<file path="config.mk">
export PLATFORM = asap7
export DESIGN_NAME = io_bus_router_flat
export DESIGN_NICKNAME = d
export VERILOG_FILES = /design/src/rtl/io_bus_router_if.sv /design/src/rtl/io_bus_router.sv /design/src/flat_wrapper.sv
export SDC_FILE = /design/constraint.sdc
export NUM_CORES = 1
export LEC_CHECK = 0
export BUFFER_PORTS_ARGS = -buffer_cell BUFx2_ASAP7_75t_R
export CAP_MARGIN = 20
export CORE_ASPECT_RATIO = 1.75
export CORE_MARGIN = 1.2
export CORE_UTILIZATION = 30
export CORNER = TC
export CTS_BUF_LIST = BUFx8_ASAP7_75t_R
export CTS_CLUSTER_DIAMETER = 40
export CTS_CLUSTER_SIZE = 24
export DETAILED_ROUTE_END_ITERATION = 8
export HOLD_SLACK_MARGIN = 12.0
export PLACE_DENSITY = 0.63
export RECOVER_POWER = 50
export SYNTH_ARGS = -nofsm -noshare
export SYNTH_HDL_FRONTEND = slang
export SYNTH_SLANG_ARGS = --single-unit
</file>
<file path="constraint.sdc">
# times in ps, capacitances in fF
create_clock -name clk -period 360 [get_ports clk]
set_clock_uncertainty 15 [all_clocks]
set_input_delay 36 -clock clk [delete_from_list [all_inputs] [get_ports clk]]
set_output_delay 36 -clock clk [all_outputs]
set_load 2 [all_outputs]
</file>
<file path="src/rtl/io_bus_router_if.sv">
// io_bus_router_if: request/response and device-side signal bundle for io_bus_router.
// slave  = the router's view (takes requests, drives device selects).
// master = the environment's view (core IO port plus peripherals).
// Optional macro IO_BUS_ROUTER_STATS_EN adds the err_count / err_addr outputs.
interface io_bus_router_if #(
    parameter int SLOT_BITS = 3,
    parameter int REG_BITS  = 4,
    parameter int NUM_SLOTS = 8,
    parameter int DATA_W    = 32
);
    localparam int ADDR_W = SLOT_BITS + REG_BITS;

    // core request / response
    logic                        req_valid;
    logic                        req_write;
    logic [ADDR_W-1:0]           req_addr;
    logic [DATA_W-1:0]           req_wdata;
    logic                        req_ready;
    logic                        rsp_valid;
    logic [DATA_W-1:0]           rsp_rdata;
    logic                        rsp_error;

    // device side
    logic [NUM_SLOTS-1:0]        dev_sel;
    logic                        dev_write;
    logic [REG_BITS-1:0]         dev_reg_addr;
    logic [DATA_W-1:0]           dev_wdata;
    logic [NUM_SLOTS-1:0]        dev_ack;
    logic [NUM_SLOTS*DATA_W-1:0] dev_rdata;

`ifdef IO_BUS_ROUTER_STATS_EN
    logic [7:0]                  err_count;
    logic [ADDR_W-1:0]           err_addr;

    modport slave (
        input  req_valid, req_write, req_addr, req_wdata, dev_ack, dev_rdata,
        output req_ready, rsp_valid, rsp_rdata, rsp_error,
               dev_sel, dev_write, dev_reg_addr, dev_wdata,
               err_count, err_addr
    );

    modport master (
        output req_valid, req_write, req_addr, req_wdata, dev_ack, dev_rdata,
        input  req_ready, rsp_valid, rsp_rdata, rsp_error,
               dev_sel, dev_write, dev_reg_addr, dev_wdata,
               err_count, err_addr
    );
`else
    modport slave (
        input  req_valid, req_write, req_addr, req_wdata, dev_ack, dev_rdata,
        output req_ready, rsp_valid, rsp_rdata, rsp_error,
               dev_sel, dev_write, dev_reg_addr, dev_wdata
    );

    modport master (
        output req_valid, req_write, req_addr, req_wdata, dev_ack, dev_rdata,
        input  req_ready, rsp_valid, rsp_rdata, rsp_error,
               dev_sel, dev_write, dev_reg_addr, dev_wdata
    );
`endif

endinterface

</file>
<file path="src/rtl/io_bus_router.sv">
// io_bus_router: single-outstanding IO request router.
// Splits the request address into {slot, reg}, drives a one-hot device select,
// waits for that slot's ack (bounded by TIMEOUT) and returns a one-cycle response.
// Slots >= NUM_SLOTS are reserved and answered immediately with an error.
// Optional macro IO_BUS_ROUTER_STATS_EN adds a saturating error counter and the
// address of the most recent error.
module io_bus_router #(
    parameter int SLOT_BITS = 3,
    parameter int REG_BITS  = 4,
    parameter int NUM_SLOTS = 8,
    parameter int DATA_W    = 32,
    parameter int TIMEOUT   = 15
) (
    input  logic            clk,
    input  logic            rst,
    io_bus_router_if.slave  bus
);
    localparam int ADDR_W = SLOT_BITS + REG_BITS;
    // One extra bit so NUM_SLOTS == 2**SLOT_BITS is representable.
    localparam logic [SLOT_BITS:0] SLOT_LIMIT  = (SLOT_BITS + 1)'(NUM_SLOTS);
    localparam logic [7:0]         TIMEOUT_CNT = 8'(TIMEOUT);

    typedef enum logic [1:0] {
        IDLE    = 2'd0,
        ACCESS  = 2'd1,
        RESPOND = 2'd2
    } state_t;

    state_t                          state_reg;
    state_t                          state_next;

    logic [7:0]                      cnt_reg;
    logic [NUM_SLOTS-1:0]            dev_sel_reg;
    logic                            write_reg;
    logic [REG_BITS-1:0]             reg_addr_reg;
    logic [DATA_W-1:0]               wdata_reg;
    logic                            rsp_valid_reg;
    logic                            rsp_error_reg;
    logic [DATA_W-1:0]               rsp_rdata_reg;

    logic [SLOT_BITS-1:0]            req_slot;
    logic                            req_reserved;
    logic [NUM_SLOTS-1:0]            sel_dec;
    logic [NUM_SLOTS-1:0][DATA_W-1:0] rdata_masked;
    logic [DATA_W-1:0]               rdata_sel;
    logic                            ack_hit;
    logic                            timeout_hit;

    // FSM action strobes
    logic                            load_req;
    logic                            to_access;
    logic                            rsp_ok;
    logic                            rsp_err;

    assign req_slot     = bus.req_addr[ADDR_W-1:REG_BITS];
    assign req_reserved = ({1'b0, req_slot} >= SLOT_LIMIT);

    // Only the latched slot's ack is seen because dev_sel_reg is one-hot.
    assign ack_hit      = |(bus.dev_ack & dev_sel_reg);
    assign timeout_hit  = (cnt_reg == TIMEOUT_CNT);

    // Per-slot select decode and read-data masking by the active select.
    genvar gi;
    generate
        for (gi = 0; gi < NUM_SLOTS; gi++) begin : g_slot
            assign sel_dec[gi]      = (req_slot == SLOT_BITS'(gi));
            assign rdata_masked[gi] = dev_sel_reg[gi] ? bus.dev_rdata[gi*DATA_W +: DATA_W]
                                                      : '0;
        end
    endgenerate

    // OR-combine the masked slices; at most one is non-zero.
    always_comb begin
        rdata_sel = '0;
        for (int i = 0; i < NUM_SLOTS; i++) begin
            rdata_sel = rdata_sel | rdata_masked[i];
        end
    end

    // State register.
    always_ff @(posedge clk or posedge rst) begin
        if (rst) begin
            state_reg <= IDLE;
        end else begin
            state_reg <= state_next;
        end
    end

    // Next-state decode and action strobes; an ack beats the timeout.
    always_comb begin
        state_next = state_reg;
        load_req   = 1'b0;
        to_access  = 1'b0;
        rsp_ok     = 1'b0;
        rsp_err    = 1'b0;
        case (state_reg)
            IDLE: begin
                if (bus.req_valid) begin
                    load_req = 1'b1;
                    if (req_reserved) begin
                        rsp_err    = 1'b1;
                        state_next = RESPOND;
                    end else begin
                        to_access  = 1'b1;
                        state_next = ACCESS;
                    end
                end
            end
            ACCESS: begin
                if (ack_hit) begin
                    rsp_ok     = 1'b1;
                    state_next = RESPOND;
                end else if (timeout_hit) begin
                    rsp_err    = 1'b1;
                    state_next = RESPOND;
                end
            end
            RESPOND: begin
                state_next = IDLE;
            end
            default: begin
                state_next = IDLE;
            end
        endcase
    end

    // Request latch, wait counter, device select and registered response.
    always_ff @(posedge clk or posedge rst) begin
        if (rst) begin
            cnt_reg       <= '0;
            dev_sel_reg   <= '0;
            write_reg     <= 1'b0;
            reg_addr_reg  <= '0;
            wdata_reg     <= '0;
            rsp_valid_reg <= 1'b0;
            rsp_error_reg <= 1'b0;
            rsp_rdata_reg <= '0;
        end else begin
            if (load_req) begin
                write_reg    <= bus.req_write;
                reg_addr_reg <= bus.req_addr[REG_BITS-1:0];
                wdata_reg    <= bus.req_wdata;
                cnt_reg      <= '0;
            end else if (state_reg == ACCESS && !rsp_ok && !rsp_err) begin
                cnt_reg <= cnt_reg + 8'd1;
            end

            if (to_access) begin
                dev_sel_reg <= sel_dec;
            end else if (rsp_ok || rsp_err) begin
                dev_sel_reg <= '0;
            end

            // Response fields are live only for the single RESPOND cycle.
            rsp_valid_reg <= rsp_ok | rsp_err;
            rsp_error_reg <= rsp_err;
            rsp_rdata_reg <= (rsp_ok && !write_reg) ? rdata_sel : '0;
        end
    end

    assign bus.req_ready    = (state_reg == IDLE);
    assign bus.rsp_valid    = rsp_valid_reg;
    assign bus.rsp_error    = rsp_error_reg;
    assign bus.rsp_rdata    = rsp_rdata_reg;
    assign bus.dev_sel      = dev_sel_reg;
    assign bus.dev_write    = write_reg;
    assign bus.dev_reg_addr = reg_addr_reg;
    assign bus.dev_wdata    = wdata_reg;

`ifdef IO_BUS_ROUTER_STATS_EN
    logic [SLOT_BITS-1:0] slot_reg;
    logic [7:0]           err_count_reg;
    logic [ADDR_W-1:0]    err_addr_reg;

    // Slot field kept only for error address reporting.
    always_ff @(posedge clk or posedge rst) begin
        if (rst) begin
            slot_reg <= '0;
        end else if (load_req) begin
            slot_reg <= req_slot;
        end
    end

    // Saturating error count and last error address, updated in RESPOND.
    always_ff @(posedge clk or posedge rst) begin
        if (rst) begin
            err_count_reg <= '0;
            err_addr_reg  <= '0;
        end else if (state_reg == RESPOND && rsp_error_reg) begin
            if (err_count_reg != 8'hFF) begin
                err_count_reg <= err_count_reg + 8'd1;
            end
            err_addr_reg <= {slot_reg, reg_addr_reg};
        end
    end

    assign bus.err_count = err_count_reg;
    assign bus.err_addr  = err_addr_reg;
`endif

endmodule
</file>
<file path="src/flat_wrapper.sv">
// flat-port wrapper written by rule: the top's interface ports become plain ports
module io_bus_router_flat 
#(
    parameter int SLOT_BITS = 3,
    parameter int REG_BITS  = 4,
    parameter int NUM_SLOTS = 8,
    parameter int DATA_W    = 32,
    parameter int TIMEOUT   = 15
)
  (clk, rst, bus_req_valid, bus_req_write, bus_req_addr, bus_req_wdata, bus_dev_ack, bus_dev_rdata, bus_req_ready, bus_rsp_valid, bus_rsp_rdata, bus_rsp_error, bus_dev_sel, bus_dev_write, bus_dev_reg_addr, bus_dev_wdata);
  io_bus_router_if #(.SLOT_BITS(SLOT_BITS), .REG_BITS(REG_BITS), .NUM_SLOTS(NUM_SLOTS), .DATA_W(DATA_W)) bus_i ();
  input  logic clk;
  input  logic rst;
  input wire logic [$bits(bus_i.req_valid)-1:0] bus_req_valid;
  input wire logic [$bits(bus_i.req_write)-1:0] bus_req_write;
  input wire logic [$bits(bus_i.req_addr)-1:0] bus_req_addr;
  input wire logic [$bits(bus_i.req_wdata)-1:0] bus_req_wdata;
  input wire logic [$bits(bus_i.dev_ack)-1:0] bus_dev_ack;
  input wire logic [$bits(bus_i.dev_rdata)-1:0] bus_dev_rdata;
  output wire logic [$bits(bus_i.req_ready)-1:0] bus_req_ready;
  output wire logic [$bits(bus_i.rsp_valid)-1:0] bus_rsp_valid;
  output wire logic [$bits(bus_i.rsp_rdata)-1:0] bus_rsp_rdata;
  output wire logic [$bits(bus_i.rsp_error)-1:0] bus_rsp_error;
  output wire logic [$bits(bus_i.dev_sel)-1:0] bus_dev_sel;
  output wire logic [$bits(bus_i.dev_write)-1:0] bus_dev_write;
  output wire logic [$bits(bus_i.dev_reg_addr)-1:0] bus_dev_reg_addr;
  output wire logic [$bits(bus_i.dev_wdata)-1:0] bus_dev_wdata;
  assign bus_i.req_valid = bus_req_valid;
  assign bus_i.req_write = bus_req_write;
  assign bus_i.req_addr = bus_req_addr;
  assign bus_i.req_wdata = bus_req_wdata;
  assign bus_i.dev_ack = bus_dev_ack;
  assign bus_i.dev_rdata = bus_dev_rdata;
  assign bus_req_ready = bus_i.req_ready;
  assign bus_rsp_valid = bus_i.rsp_valid;
  assign bus_rsp_rdata = bus_i.rsp_rdata;
  assign bus_rsp_error = bus_i.rsp_error;
  assign bus_dev_sel = bus_i.dev_sel;
  assign bus_dev_write = bus_i.dev_write;
  assign bus_dev_reg_addr = bus_i.dev_reg_addr;
  assign bus_dev_wdata = bus_i.dev_wdata;
  io_bus_router #(.SLOT_BITS(SLOT_BITS), .REG_BITS(REG_BITS), .NUM_SLOTS(NUM_SLOTS), .DATA_W(DATA_W), .TIMEOUT(TIMEOUT)) u_core (.clk(clk), .rst(rst), .bus(bus_i));
endmodule
</file>
<file path="asap7_excerpts/config.mk">
# Excerpt of asap7/config.mk
# The design's config.mk overrides what is set with ?=.
export DONT_USE_CELLS          = *x1p*_ASAP7* *xp*_ASAP7*
export DONT_USE_CELLS          += SDF* ICG*
export IO_PLACER_H             ?= M4
export IO_PLACER_V             ?= M5
export MIN_ROUTING_LAYER       ?= M2
export MIN_CLK_ROUTING_LAYER   ?= M4
export MAX_ROUTING_LAYER       ?= M7
</file>
<file path="asap7_excerpts/tech.lef">
# Excerpt of asap7/lef/asap7_tech_1x_201209.lef
LAYER M1
  TYPE ROUTING ;
  DIRECTION VERTICAL ;
  PITCH 0.036 ;
  WIDTH 0.018 ;
END M1
LAYER M2
  TYPE ROUTING ;
  DIRECTION HORIZONTAL ;
  WIDTH 0.018 ;
  PITCH 0.045 0.036 ;
END M2
LAYER M3
  TYPE ROUTING ;
  DIRECTION VERTICAL ;
  PITCH 0.036 ;
  WIDTH 0.018 ;
END M3
LAYER M4
  TYPE ROUTING ;
  DIRECTION HORIZONTAL ;
  PITCH 0.048 ;
  WIDTH 0.024 ;
END M4
LAYER M5
  TYPE ROUTING ;
  DIRECTION VERTICAL ;
  PITCH 0.048 ;
  WIDTH 0.024 ;
END M5
LAYER M6
  TYPE ROUTING ;
  DIRECTION HORIZONTAL ;
  PITCH 0.064 ;
  WIDTH 0.032 ;
END M6
LAYER M7
  TYPE ROUTING ;
  DIRECTION VERTICAL ;
  PITCH 0.064 ;
  WIDTH 0.032 ;
  TYPE ROUTING ;
  DIRECTION VERTICAL ;
END M7
# Excerpt of asap7/lef/asap7sc7p5t_28_R_1x_220121a.lef
SITE asap7sc7p5t
  CLASS CORE ;
  SIZE 0.054 BY 0.270 ;
END asap7sc7p5t
</file>
<file path="asap7_excerpts/setRC.tcl">
# Excerpt of asap7/setRC.tcl
# kohm/um and fF/um, for estimates until the routed wires are extracted.
set_layer_rc -layer M2 -resistance 4.62311E-02 -capacitance 1.84542E-01
set_layer_rc -layer M3 -resistance 3.63251E-02 -capacitance 1.53955E-01
set_layer_rc -layer M4 -resistance 2.03083E-02 -capacitance 1.89434E-01
set_layer_rc -layer M5 -resistance 1.93005E-02 -capacitance 1.71593E-01
set_layer_rc -layer M6 -resistance 1.18619E-02 -capacitance 1.76146E-01
set_layer_rc -layer M7 -resistance 1.25311E-02 -capacitance 1.47030E-01
set_wire_rc -signal -resistance 3.23151E-02 -capacitance 1.73323E-01
set_wire_rc -clock -resistance 5.13971E-02 -capacitance 1.44549E-01
</file>
<file path="asap7_excerpts/cells.lib">
/* Excerpt of the cell library that the flow read, with its values unchanged. Cells: for some kinds
   of gate, the type with the most instances after synthesis of run 1. It also covers part of the
   worst setup path after layout of run 1. Delay tables are given for some arcs of that path, cut to
   the rows and columns near its slews and loads. Units and nominal conditions, the same in each
   file, are given once. Other cells, attributes and tables are omitted. */
/* asap7/lib/NLDM/asap7sc7p5t_AO_RVT_TT_nldm_211120.lib.gz */
library (asap7sc7p5t_AO_RVT_TT_nldm_211120) {
  delay_model : table_lookup;
  capacitive_load_unit (1,ff);
  leakage_power_unit : "1pW";
  time_unit : "1ps";
  voltage_unit : "1V";
  nom_temperature : 25;
  nom_voltage : 0.7;
  operating_conditions (PVT_0P7V_25C) {
    process : 1;
    temperature : 25;
    voltage : 0.7;
  }
  cell (AO22x1_ASAP7_75t_R) {
    area : 0.13122;
    leakage_power () {
      value : 109.675;
    }
    pin (Y) {
      direction : output;
      function : "(A1 * A2) + (B1 * B2)";
    }
    pin (A1) {
      direction : input;
      capacitance : 0.373286;
    }
    pin (A2) {
      direction : input;
      capacitance : 0.408576;
    }
    pin (B1) {
      direction : input;
      capacitance : 0.396932;
    }
    pin (B2) {
      direction : input;
      capacitance : 0.423442;
    }
  }
}
/* asap7/lib/NLDM/asap7sc7p5t_INVBUF_RVT_TT_nldm_220122.lib.gz */
library (asap7sc7p5t_INVBUF_RVT_TT_nldm_211120) {
  lu_table_template (delay_template_7x7_x1) {
    variable_1 : input_net_transition;
    variable_2 : total_output_net_capacitance;
  }
  cell (BUFx2_ASAP7_75t_R) {
    area : 0.0729;
    pin (Y) {
      direction : output;
      function : "A";
      timing () {
        related_pin : "A";
        timing_sense : positive_unate;
        timing_type : combinational;
        cell_rise (delay_template_7x7_x1) {
          index_1 ("5, 10, 20");
          index_2 ("1.44, 2.88");
          values ( \
            "17.1391, 20.4947", \
            "18.9382, 22.2233", \
            "22.2077, 25.515" \
          );
        }
      }
    }
    pin (A) {
      direction : input;
      capacitance : 0.534279;
    }
  }
  cell (INVx1_ASAP7_75t_R) {
    area : 0.04374;
    leakage_power () {
      value : 51.1588;
    }
    pin (Y) {
      direction : output;
      function : "!A";
      timing () {
        related_pin : "A";
        timing_sense : negative_unate;
        timing_type : combinational;
        cell_rise (delay_template_7x7_x1) {
          index_1 ("20, 40, 80");
          index_2 ("1.44, 2.88, 5.76");
          values ( \
            "15.2686, 21.1646, 32.4575", \
            "20.6986, 28.2361, 39.9619", \
            "28.1233, 38.7407, 54.3196" \
          );
        }
      }
    }
    pin (A) {
      direction : input;
      capacitance : 0.619928;
    }
  }
}
/* asap7/lib/NLDM/asap7sc7p5t_OA_RVT_TT_nldm_211120.lib.gz */
library (asap7sc7p5t_OA_RVT_TT_nldm_211120) {
  cell (OA21x2_ASAP7_75t_R) {
    area : 0.10206;
    leakage_power () {
      value : 177.822;
    }
    pin (Y) {
      direction : output;
      function : "(A1 * B) + (A2 * B)";
    }
    pin (A1) {
      direction : input;
      capacitance : 0.554684;
    }
    pin (A2) {
      direction : input;
      capacitance : 0.584891;
    }
    pin (B) {
      direction : input;
      capacitance : 0.572654;
    }
  }
}
/* asap7/lib/NLDM/asap7sc7p5t_SEQ_RVT_TT_nldm_220123.lib */
library (asap7sc7p5t_SEQ_RVT_TT_nldm_220123) {
  lu_table_template (delay_template_7x7) {
    variable_1 : input_net_transition;
    variable_2 : total_output_net_capacitance;
  }
  cell (DFFASRHQNx1_ASAP7_75t_R) {
    area : 0.37908;
    leakage_power () {
      value : 288.555;
    }
    pin (QN) {
      direction : output;
      function : "IQN";
      timing () {
        related_pin : "CLK";
        timing_sense : non_unate;
        timing_type : rising_edge;
        cell_fall (delay_template_7x7) {
          index_1 ("10, 20");
          index_2 ("1.44, 2.88, 5.76");
          values ( \
            "59.8579, 68.9454, 82.3745", \
            "63.2169, 72.3062, 85.7377" \
          );
        }
      }
    }
    pin (CLK) {
      direction : input;
      capacitance : 0.462899;
    }
    pin (D) {
      direction : input;
      capacitance : 0.561679;
    }
    pin (RESETN) {
      direction : input;
      capacitance : 0.73979;
    }
    pin (SETN) {
      direction : input;
      capacitance : 1.07945;
    }
    ff (IQN,IQNN) {
      clear : "!SETN";
      clocked_on : "CLK";
      next_state : "!D";
      preset : "!RESETN";
    }
  }
}
/* asap7/lib/NLDM/asap7sc7p5t_SIMPLE_RVT_TT_nldm_211120.lib.gz */
library (asap7sc7p5t_SIMPLE_RVT_TT_nldm_211120) {
  lu_table_template (delay_template_7x7_x1) {
    variable_1 : input_net_transition;
    variable_2 : total_output_net_capacitance;
  }
  cell (AND3x2_ASAP7_75t_R) {
    area : 0.10206;
    pin (Y) {
      direction : output;
      function : "(A * B * C)";
      timing () {
        related_pin : "C";
        timing_sense : positive_unate;
        timing_type : combinational;
        cell_rise (delay_template_7x7_x1) {
          index_1 ("20, 40, 80");
          index_2 ("11.52, 23.04, 46.08");
          values ( \
            "54.8021, 78.0484, 123.815", \
            "58.0722, 81.328, 127.091", \
            "63.4838, 86.8815, 132.658" \
          );
        }
      }
    }
    pin (A) {
      direction : input;
      capacitance : 0.590458;
    }
    pin (B) {
      direction : input;
      capacitance : 0.550805;
    }
    pin (C) {
      direction : input;
      capacitance : 0.584114;
    }
  }
  cell (OR2x2_ASAP7_75t_R) {
    area : 0.08748;
    leakage_power () {
      value : 150.186;
    }
    pin (Y) {
      direction : output;
      function : "(A) + (B)";
    }
    pin (A) {
      direction : input;
      capacitance : 0.506717;
    }
    pin (B) {
      direction : input;
      capacitance : 0.520764;
    }
  }
}
</file>
# Use of the excerpt's cells after synthesis of run 1
[synth_cells_by_type]
columns = ["lib_cell", "count", "area_um2"]
rows = [
  ["INVx1", 90, 3.937],
  ["DFFASRHQNx1", 89, 33.738],
  ["OA21x2", 70, 7.144],
  ["AO22x1", 68, 8.923],
  ["OR2x2", 37, 3.237],
  ["BUFx2", 32, 2.333],
  ["AND3x2", 2, 0.204],
  ["other types (30)", 135, 16.913],
  ["total", 523, 76.428],
]

# Slew, load and delay along the final worst setup path of run 1
# With extracted wires. A load is pins plus wire; the timer also models wire resistance, so a delay can differ from the table's value at that load.
[layout_path_start]
kind = "register to register"
launch_clk_at_ps = 55.6
[layout_arcs]
columns = ["lib_cell", "arc", "edges", "input_wire_delay_ps", "in_slew_ps", "fanout", "load_fF", "arc_delay_ps"]
rows = [
  ["DFFASRHQNx1", "CLK to QN", "rise to fall", 0.0, 17.1, 2, 1.87, 64.9],
  ["INVx1", "A to Y", "fall to rise", 0.2, 31.5, 5, 3.73, 28.5],
  ["AO22x1", "A1 to Y", "rise to rise", 0.2, 39.6, 2, 1.29, 31.6],
  ["OR4x2", "A to Y", "rise to rise", 0.1, 17.7, 5, 3.92, 24.9],
  ["AND3x2", "C to Y", "rise to rise", 0.4, 21.8, 32, 25.76, 77.7],
  ["OA21x2", "B to Y", "rise to rise", 14.3, 135.8, 1, 0.69, 39.3],
  ["BUFx2", "A to Y", "rise to rise", 0.1, 11.8, 1, 0.73, 17.9],
]
[layout_path_end]
t_arrival_ps = 355.7
required_time_ps = 383.9
path_slack_ps = 28.2

==> impl_metrics.tcl, run 1 <==
set metrics [dict create \
    numCtsBuffers 9 \
    endpoint "u_core.bus.rsp_rdata[13]$_DFF_PP0_" \
    switching_share_pct 37.8 \
    p_clk_share_pct 13.4 \
    clk_latency_ps 56 \
    grt_pass1_vias 8192 \
    syn_inst 523 \
    required_ps 384 \
    seqPwrFrac_pct 26.6 \
    cp_cell_sequence "INVx1 -> AO22x1 -> OR4x2 -> AND3x2 -> OA21x2 -> BUFx2" \
    p_comb_share_pct 59.9 \
    end_kind "flop" \
    hold_viol 0 \
    status "finished with violations" \
    cts.clk_slew.worst_paths_ps 17 \
    p_int_mw 0.949 \
    r2r_slack_ps 28 \
    m3WireLength_um 1430 \
    timing.final.crit_period_ps 332 \
    synth.distinct_cells 37 \
    grt_pass1_wl_um 4440 \
    portBuffers 386 \
    yosysSeqAreaShare_pct 44.1 \
    post_cts_resized 0 \
    dieArea_um2 340 \
    ant_nets 0 \
    io_pins 387 \
    drive_gt1_share_pct 60.9 \
    fillers 1364 \
    max_freq_mhz 3010 \
    ir_worst_vdd_mv 2.87 \
    tritoncts "built" \
    grt_max_degree 44 \
    antennaDiodeCount 0 \
    clock_sinks 89 \
    placed_area_um2 111 \
    dpl_worst_slack_ps 44.3 \
    yosys_warnings 1 \
    cp_slowest_stage_delay_ps 78 \
    final_cell_area_um2 126 \
    hold_buffers 163 \
    root_buffer "BUFx8" \
    maxSlewHeadroom_pct -8.47 \
    final_cell_mix "BUFx2 (554), INVx1 (91), DFFASRHQNx1 (89), TIEHIx1 (89), OA21x2 (70)" \
    rsz0062_at_grt "no" \
    syn2layout_area_growth_pct 64.3 \
    track_usage_pct 10.5 \
    drc 0 \
    clock_path_buffers 2 \
    grt.overflow.total 0 \
    rr_endpoint "u_core.bus.rsp_rdata[13]$_DFF_PP0_" \
    reg2reg_from "u_core.bus.dev_sel[6]$_DFFE_PP0P_" \
    final_common_cell "BUFx2" \
    postSynthAreaPerCell_um2 0.146 \
    wl_m2_um 906 \
    start_util_pct 30.7 \
    p_sw_mw 0.576 \
    fin_ws_ps 28.2 \
    cp_slowest_cell "AND3x2" \
    htree_num_levels 3 \
    die_w_um 14.5 \
    violations "slew limit" \
    ys_seq_elements 89 \
    wirelength_um 3040 \
    crit_start "u_core.bus.dev_sel[6]$_DFFE_PP0P_" \
    drtIter0Drc 246 \
    via_per_inst 6.43 \
    dr_total_vias 8425 \
    dr.pass1.iters 4 \
    nets 1458 \
    slew_violations 40 \
    finalCritPeriodShare_pct 92.2 \
    dr_wl_m4_um 479 \
    hp-class "in2reg" \
    place_hpwl_um 2360 \
    die_h_um 23.5 \
    maxCapViolations 0 \
    power.leakage_nw 96.5 \
    core_um2 249 \
    worst_pin_slew_ps 347 \
    arrival_ps 356 \
    globalplace.congestion 0.591 \
    wl_per_cell_um 2.32 \
    worstPathMaxFanout 32 \
    tns_ps 0 \
    synth_area_um2 76.4 \
    power_density_nw_per_um2 12200 \
    cts_setup_buffers 0 \
    rows 77 \
    critPathKind "reg2reg" \
    reg2reg_depth 6 \
    setup_violations 0 \
    start_kind "flop" \
]
-- worst max-delay path, delay by kind of cell, from the launching register on --
kind / cells / cell delay, ps
compound gates: 2 / 71
buf+inv: 2 / 46
flops: 1 / 65
simple gates: 2 / 103
-- cells by family after synthesis --
family,share of synthesized area [%]
flops,44.1
compound gates,37.2
other cells,0.0572
buf+inv,9.04
simple gates,9.60
-- area by class of cell --
cell class	instances	area (um2)	area share [%]
clock buffer	10	1.75	1.39
tie	89	3.89	3.10
inverter	92	4.05	3.23
timing repair buffer	566	41.5	33.0
multi-input combinational	304	35.7	28.5
clock inverter	6	0.408	0.325
sequential	89	33.7	26.9
tap	154	4.49	3.58
-- synth_stat cells --
master,number,area share (%)
OR3x2,1,0.13
NAND2x2,1,0.19
OA21x2,70,9.3
NAND2x1,3,0.34
OR3x1,4,0.46
AOI21x1,1,0.15
OR2x4,1,0.15
OA211x2,2,0.31
INVx1,90,5.2
AND4x1,2,0.27
AND5x1,1,0.15
NOR3x1,2,0.42
AO21x1,4,0.46
AO22x1,68,12
AOI22x1,4,0.76
AO32x2,2,0.34
OAI21x1,3,0.46
DFFASRHQNx1,89,44
BUFx2,32,3.1
NOR2x1,10,1.1
AND2x2,3,0.34
BUFx4f,1,0.15
AND3x1,5,0.57
OR5x1,1,0.15
OR4x2,1,0.15
INVx2,2,0.15
BUFx6f,1,0.19
AOI211x1,1,0.23
TIEHIx1,1,0.057
AND3x2,2,0.27
OR2x2,37,4.2
AO32x1,6,0.92
AO221x1,64,12
AO31x2,1,0.31
BUFx3,3,0.34
OR4x1,3,0.40
NAND3x1,1,0.21
-- per-layer routing --
| metal | vias to the layer above | part of all wire (%) | global-route usage, % |
|---|---|---|---|
| M4 | 193 | 16 | 6.67 |
| M5 | 4 | 7.5 | 5.19 |
| M7 | - | 0 | 0 |
| M3 | 779 | 47 | 21.2 |
| M2 | 4361 | 30 | 18.9 |
| M6 | 0 | 0.066 | 0 |
| M1 | 3088 | - | - |
-- power groups by stage --
stage | registers [mW] | logic, mW | clock network [mW]
2_1_floorplan | 0.408 | 0.623 | 0
3_3_place_gp | 0.412 | 0.834 | 0
3_5_place_dp | 0.413 | 0.836 | 0
4_1_cts | 0.406 | 0.913 | 0.210
5_1_grt | 0.410 | 0.954 | 0.219
6_report | 0.406 | 0.914 | 0.205
-- per-stage QoR --
| stage | power (mW) | utilization (%) | std cells | hold slack (ps) |
|---|---|---|---|---|
| 3_3_place_gp | 1.25 | 44.7 | 1128 | 48.2 |
| 3_5_place_dp | 1.25 | 44.7 | 1128 | 48.2 |
| 4_1_cts | 1.53 | 50.3 | 1307 | 12.3 |
| 5_1_grt | 1.58 | 50.4 | 1310 | 12.3 |
| 2_1_floorplan | 1.03 | - | 611 | 31.1 |
| 6_report | 1.53 | 50.4 | 1310 | 14.2 |
-- worst min path at each step --
stage	startpoint	endpoint	slack, ps	cells past startpoint
after floorplan	bus_req_addr[4]	u_core.bus.dev_sel[1]$_DFFE_PP0P_	31	1
after global placement	bus_req_wdata[19]	u_core.bus.dev_wdata[19]$_DFFE_PP0P_	48	2
after detailed placement	rst	u_core.bus.dev_wdata[1]$_DFFE_PP0P_	48	2
after CTS	bus_req_addr[6]	u_core.bus.dev_sel[4]$_DFFE_PP0P_	12	3
after global routing	bus_dev_rdata[71]	u_core.bus.rsp_rdata[7]$_DFF_PP0_	12	3
final	bus_dev_rdata[71]	u_core.bus.rsp_rdata[7]$_DFF_PP0_	14	3
(Power assumes the default switching activity.)
==> run 2: changes to the inputs <==
--- a/config.mk
+++ b/config.mk
@@ -7,6 +7,8 @@
 export LEC_CHECK = 0
 export BUFFER_PORTS_ARGS = -buffer_cell BUFx2_ASAP7_75t_R
 export CAP_MARGIN = 20
+export CELL_PAD_IN_SITES_DETAIL_PLACEMENT = 1
+export CELL_PAD_IN_SITES_GLOBAL_PLACEMENT = 1
 export CORE_ASPECT_RATIO = 1.75
 export CORE_MARGIN = 1.2
 export CORE_UTILIZATION = 30
@@ -16,7 +18,7 @@
 export CTS_CLUSTER_SIZE = 24
 export DETAILED_ROUTE_END_ITERATION = 8
 export HOLD_SLACK_MARGIN = 12.0
-export PLACE_DENSITY = 0.63
+export PLACE_DENSITY = 0.79
 export RECOVER_POWER = 50
 export SYNTH_ARGS = -nofsm -noshare
 export SYNTH_HDL_FRONTEND = slang
==> run 2 against run 1 <==
The run still ends with slew limit unresolved. First-iteration DRC count decreased by 24%. Critical path type unchanged. Global-route usage rose by 1.4 points. Die area did not move. Maximum frequency down 1.6%. Register-to-register slack lost 5 ps. Critical endpoint is now u_core.bus.dev_sel[5]$_DFFE_PP0P_. Clock power about the same.
==> impl_metrics.tcl, run 2 (synthesis results as in run 1) <==
set metrics [dict create \
    m3WireLength_um 1580 \
    required_ps 385 \
    hp-class "in2reg" \
    cp_slowest_cell "DFFASRHQNx1" \
    p_sw_mw 0.596 \
    grt_pass1_vias 8572 \
    drc 0 \
    wirelength_um 3410 \
    clock_path_buffers 2 \
    grt_max_degree 40 \
    max_freq_mhz 2970 \
    cts_setup_buffers 0 \
    setup_violations 0 \
    end_kind "flop" \
    htree_num_levels 3 \
    start_util_pct 30.7 \
    switching_share_pct 38.7 \
    dr.pass1.iters 4 \
    maxSlewHeadroom_pct -3.98 \
    final_cell_area_um2 126 \
    timing.final.crit_period_ps 337 \
    worstPathMaxFanout 10 \
    p_clk_share_pct 13.3 \
    place_hpwl_um 2640 \
    arrival_ps 363 \
    wl_per_cell_um 2.60 \
    critPathTopFamily "simple AND/OR/NAND/NOR gates" \
    final_cell_mix "BUFx2 (557), INVx1 (90), DFFASRHQNx1 (89), TIEHIx1 (89), OA21x2 (70)" \
    slew_violations 40 \
    root_buffer "BUFx8" \
    tns_ps 0 \
    globalplace.congestion 0.601 \
    clk_latency_ps 57 \
    track_usage_pct 11.9 \
    portBuffers 386 \
    grt.overflow.total 0 \
    rsz0062_at_grt "no" \
    syn2layout_area_growth_pct 64.6 \
    p_int_mw 0.944 \
    numCtsBuffers 9 \
    power.leakage_nw 96.9 \
    cp.buffers_inverters 1 \
    cp_slowest_stage_delay_ps 81 \
    io_pins 387 \
    die_h_um 23.5 \
    critPathKind "reg2reg" \
    start_kind "flop" \
    rows 77 \
    status "finished with violations" \
    worst_pin_slew_ps 333 \
    drive_gt1_share_pct 61.1 \
    die_w_um 14.5 \
    fin_ws_ps 22.8 \
    tritoncts "built" \
    violations "slew limit" \
    seqPwrFrac_pct 26.4 \
    finalCritPeriodShare_pct 93.7 \
    p_comb_share_pct 60.3 \
    cts.clk_slew.worst_paths_ps 19 \
    placed_area_um2 112 \
    nets 1462 \
    ir_worst_vdd_mv 3.80 \
    power_density_nw_per_um2 12200 \
    via_per_inst 6.51 \
    dieArea_um2 340 \
    dpl_worst_slack_ps 39.9 \
    clock_sinks 89 \
    core_um2 249 \
    wl_m2_um 1030 \
    maxCapViolations 0 \
    cp_cell_sequence "AND4x1 -> AND3x1 -> OR5x1 -> NAND2x2 -> AO32x1 -> BUFx2" \
    dr_total_vias 8547 \
    antennaDiodeCount 0 \
    ant_nets 0 \
    grt_pass1_wl_um 4970 \
    drtIter0Drc 188 \
    post_cts_resized 0 \
    hold_viol 0 \
    final_common_cell "BUFx2" \
    dr_wl_m4_um 532 \
]
==> run 2: worst paths after layout <==
check | start | to | slack, ps | cells after the start
worst max-delay path | u_core.cnt_reg[4]$_DFFE_PP0P_ | u_core.bus.dev_sel[5]$_DFFE_PP0P_ | 23 | 6
worst min-delay path | bus_req_addr[6] | u_core.bus.dev_sel[6]$_DFFE_PP0P_ | 14 | 3
worst max register to register | u_core.cnt_reg[4]$_DFFE_PP0P_ | u_core.bus.dev_sel[5]$_DFFE_PP0P_ | 23 | 6
worst min register to register | u_core.cnt_reg[5]$_DFFE_PP0P_ | u_core.cnt_reg[5]$_DFFE_PP0P_ | 55 | 1
max in group asynchronous | rst | u_core.bus.dev_sel[2]$_DFFE_PP0P_ | 76 | 5
min in group asynchronous | rst | u_core.bus.rsp_rdata[13]$_DFF_PP0_ | 88 | 4
==> run 2: repair_timing <==
action / 4_1_cts / 5_1_grt
endpoints found under the hold margin: 113 / 4
hold buffers: 162 / 6
endpoints found under the setup margin: 0 / 0
==> run 2: layout make-up <==
type                       count  area [um2]
tap                          154        4.49
clock inverter                 6       0.539
clock buffer                   9        1.57
fill                        1907         123
timing repair buffer         570        41.8
inverter                      92        4.05
sequential                    89        33.7
tie                           89        3.89
multi-input combinational    304        35.7
==> run 2: metrics by stage <==
step / std cells / hold WS [ps] / util (%) / power, mW
detailed placement: 1130 / 48.5 / 44.8 / 1.26
CTS: 1307 / 12.2 / 50.4 / 1.54
finish: 1313 / 14.4 / 50.5 / 1.54
floorplan: 611 / 31.1 / - / 1.03
global route: 1313 / 13.0 / 50.5 / 1.60
global placement: 1130 / 48.2 / 44.8 / 1.26
==> run 2: per-layer routing <==
layer	vias to the layer above	part of all wire (%)	global-route usage (%)
M2	4489	30	21.1
M7	-	0	0
M4	220	16	8.13
M5	2	7.9	6.01
M6	0	0	0
M1	3095	-	-
M3	741	46	23.5
==> run 2: power groups by stage <==
stage	registers (mW)	logic (mW)	clock network, mW
final	0.407	0.929	0.204
after global routing	0.411	0.972	0.217
after CTS	0.406	0.925	0.207
after detailed placement	0.413	0.850	0
after global placement	0.411	0.845	0
after floorplan	0.408	0.623	0
==> run 2: worst register-to-register path, stage by stage, from the launching register on <==
cell and delay (ps):
DFFASRHQNx1 81, AND4x1 36, AND3x1 22, OR5x1 78, NAND2x2 39, AO32x1 32
BUFx2 19
==> run 3: changes to the inputs <==
--- a/config.mk
+++ b/config.mk
@@ -18,7 +18,7 @@
 export CTS_CLUSTER_SIZE = 24
 export DETAILED_ROUTE_END_ITERATION = 8
 export HOLD_SLACK_MARGIN = 12.0
-export PLACE_DENSITY = 0.79
+export PLACE_DENSITY_LB_ADDON = 0.1
 export RECOVER_POWER = 50
 export SYNTH_ARGS = -nofsm -noshare
 export SYNTH_HDL_FRONTEND = slang
==> run 3 against run 2 <==
Maximum frequency up 2.4%. Non-clock buffer count fell by 10. Die area unchanged. Critical path type unchanged. Core utilization down 0.25 points. The run now ends clean. Design area shrank 0.49%. Sequential share of layout area up 0.13 points. Combinational power decreased by 2.5%. Flip-flop and latch count unchanged. Register-to-register slack improved by 8 ps.
==> impl_metrics.tcl, run 3 (synthesis results as in run 1) <==
set metrics [dict create \
    power.leakage_nw 96.3 \
    start_util_pct 30.7 \
    dieArea_um2 340 \
    numCtsBuffers 9 \
    r2r_slack_ps 31 \
    maxCapViolations 0 \
    clk_latency_ps 56 \
    syn2layout_area_growth_pct 63.8 \
    rows 77 \
    drtIter0Drc 206 \
    max_freq_mhz 3040 \
    cts.clk_slew.worst_paths_ps 17 \
    drive_gt1_share_pct 60.7 \
    critPathKind "reg2reg" \
    arrival_ps 353 \
    die_w_um 14.5 \
    dr_total_vias 8084 \
    grt_pass1_wl_um 4690 \
    ant_nets 0 \
    root_buffer "BUFx8" \
    placed_cells 1128 \
    finalCritPeriodShare_pct 91.5 \
    globalplace.congestion 0.573 \
    setup_violations 0 \
    reg2reg_depth 6 \
    maxSlewHeadroom_pct 9.41 \
    grt_pass1_vias 8318 \
    die_h_um 23.5 \
    dr.pass1.iters 4 \
    nets 1452 \
    dpl_worst_slack_ps 42.8 \
    clock_path_buffers 2 \
    hp-class "in2reg" \
    via_per_inst 6.21 \
    final_util_pct 50.2 \
    drc 0 \
    hold_depth 3 \
    final_common_cell "BUFx2" \
    worst_pin_slew_ps 290 \
    status "complete, no violations" \
    slew_violations 0 \
    rsz0062_at_grt "no" \
    ir_worst_vdd_mv 2.50 \
    portBuffers 386 \
    end_kind "flop" \
    tns_ps 0 \
    start_kind "flop" \
    tritoncts "built" \
    grt_max_degree 48 \
    io_pins 387 \
    hold_viol 0 \
    place_hpwl_um 2470 \
    final_cell_mix "BUFx2 (548), INVx1 (90), DFFASRHQNx1 (89), TIEHIx1 (89), OA21x2 (70)" \
    track_usage_pct 11.1 \
    antennaDiodeCount 0 \
    htree_num_levels 3 \
    rr_endpoint "u_core.bus.dev_sel[5]$_DFFE_PP0P_" \
    grt.overflow.total 0 \
    post_cts_resized 0 \
    reg2reg_from "u_core.cnt_reg[0]$_DFFE_PP0P_" \
    hold_end "u_core.bus.dev_sel[7]$_DFFE_PP0P_" \
    timing.final.crit_period_ps 329 \
    core_um2 249 \
    stdcell_count 1302 \
    wirelength_um 3170 \
    fin_ws_ps 30.5 \
    clock_sinks 89 \
    cts_setup_buffers 0 \
    power_density_nw_per_um2 12100 \
    required_ps 384 \
    worstPathMaxFanout 10 \
    wl_per_cell_um 2.43 \
    min_from "bus_req_addr[4]" \
]
[run 3: worst max path at each step]
stage | from | to | slack [ps] | cells past startpoint
2_1_floorplan | rst | u_core.bus.dev_reg_addr[0]$_DFFE_PP0P_ | 75 | 1
3_3_place_gp | u_core.cnt_reg[0]$_DFFE_PP0P_ | u_core.bus.dev_sel[3]$_DFFE_PP0P_ | 44 | 5
3_5_place_dp | u_core.cnt_reg[5]$_DFFE_PP0P_ | u_core.bus.dev_sel[3]$_DFFE_PP0P_ | 43 | 5
4_1_cts | u_core.cnt_reg[5]$_DFFE_PP0P_ | u_core.bus.dev_sel[5]$_DFFE_PP0P_ | 31 | 6
5_1_grt | u_core.cnt_reg[0]$_DFFE_PP0P_ | u_core.bus.dev_sel[5]$_DFFE_PP0P_ | 22 | 6
6_report | u_core.cnt_reg[0]$_DFFE_PP0P_ | u_core.bus.dev_sel[5]$_DFFE_PP0P_ | 31 | 6
[run 3: power by group]
group          total [mW]  switching, mW  internal, mW
logic               0.906          0.430         0.476
registers           0.406         0.0373         0.369
clock network       0.205         0.0990         0.106
total                1.52          0.566         0.951
[run 3: metal layers]
metal	up-vias	share of wire (%)	wire [um]	track usage, %
M7	-	0	0	0
M6	0	0	0	0
M5	0	7.4	234	5.48
M4	156	17	549	9.34
M3	630	43	1380	20.8
M2	4224	32	1010	19.8
M1	3074	-	-	-
[run 3: worst max-delay path: stages, from the launching register on]
cell and delay (ps):
DFFASRHQNx1 82, NOR3x1 28, AND3x1 23, OR5x1 76, NAND2x2 38, AO32x1 30, BUFx2 18
[run 3: cell type report]
type / instances / area, um2
Inverter: 92 / 4.05
Multi-Input combinational cell: 304 / 35.7
Tap cell: 154 / 4.49
Fill cell: 1894 / 124
Clock inverter: 3 / 0.204
Sequential cell: 89 / 33.7
Timing Repair Buffer: 560 / 41.2
Tie cell: 89 / 3.89
Clock buffer: 11 / 1.92
[run 3: per-stage QoR]
step / cell area [um2] / hold slack, ps / total power [mW]
CTS: 125 / 12.2 / 1.53
global route: 125 / 12.4 / 1.59
detailed placement: 112 / 48.0 / 1.26
finish: 125 / 15.4 / 1.52
floorplan: 80.3 / 31.1 / 1.03
global placement: 112 / 48.2 / 1.26
[run 3: what timing repair did]
item,CTS,global route
setup endpoints to repair,0,0
hold buffers,156,4
endpoints found under the hold margin,108,4
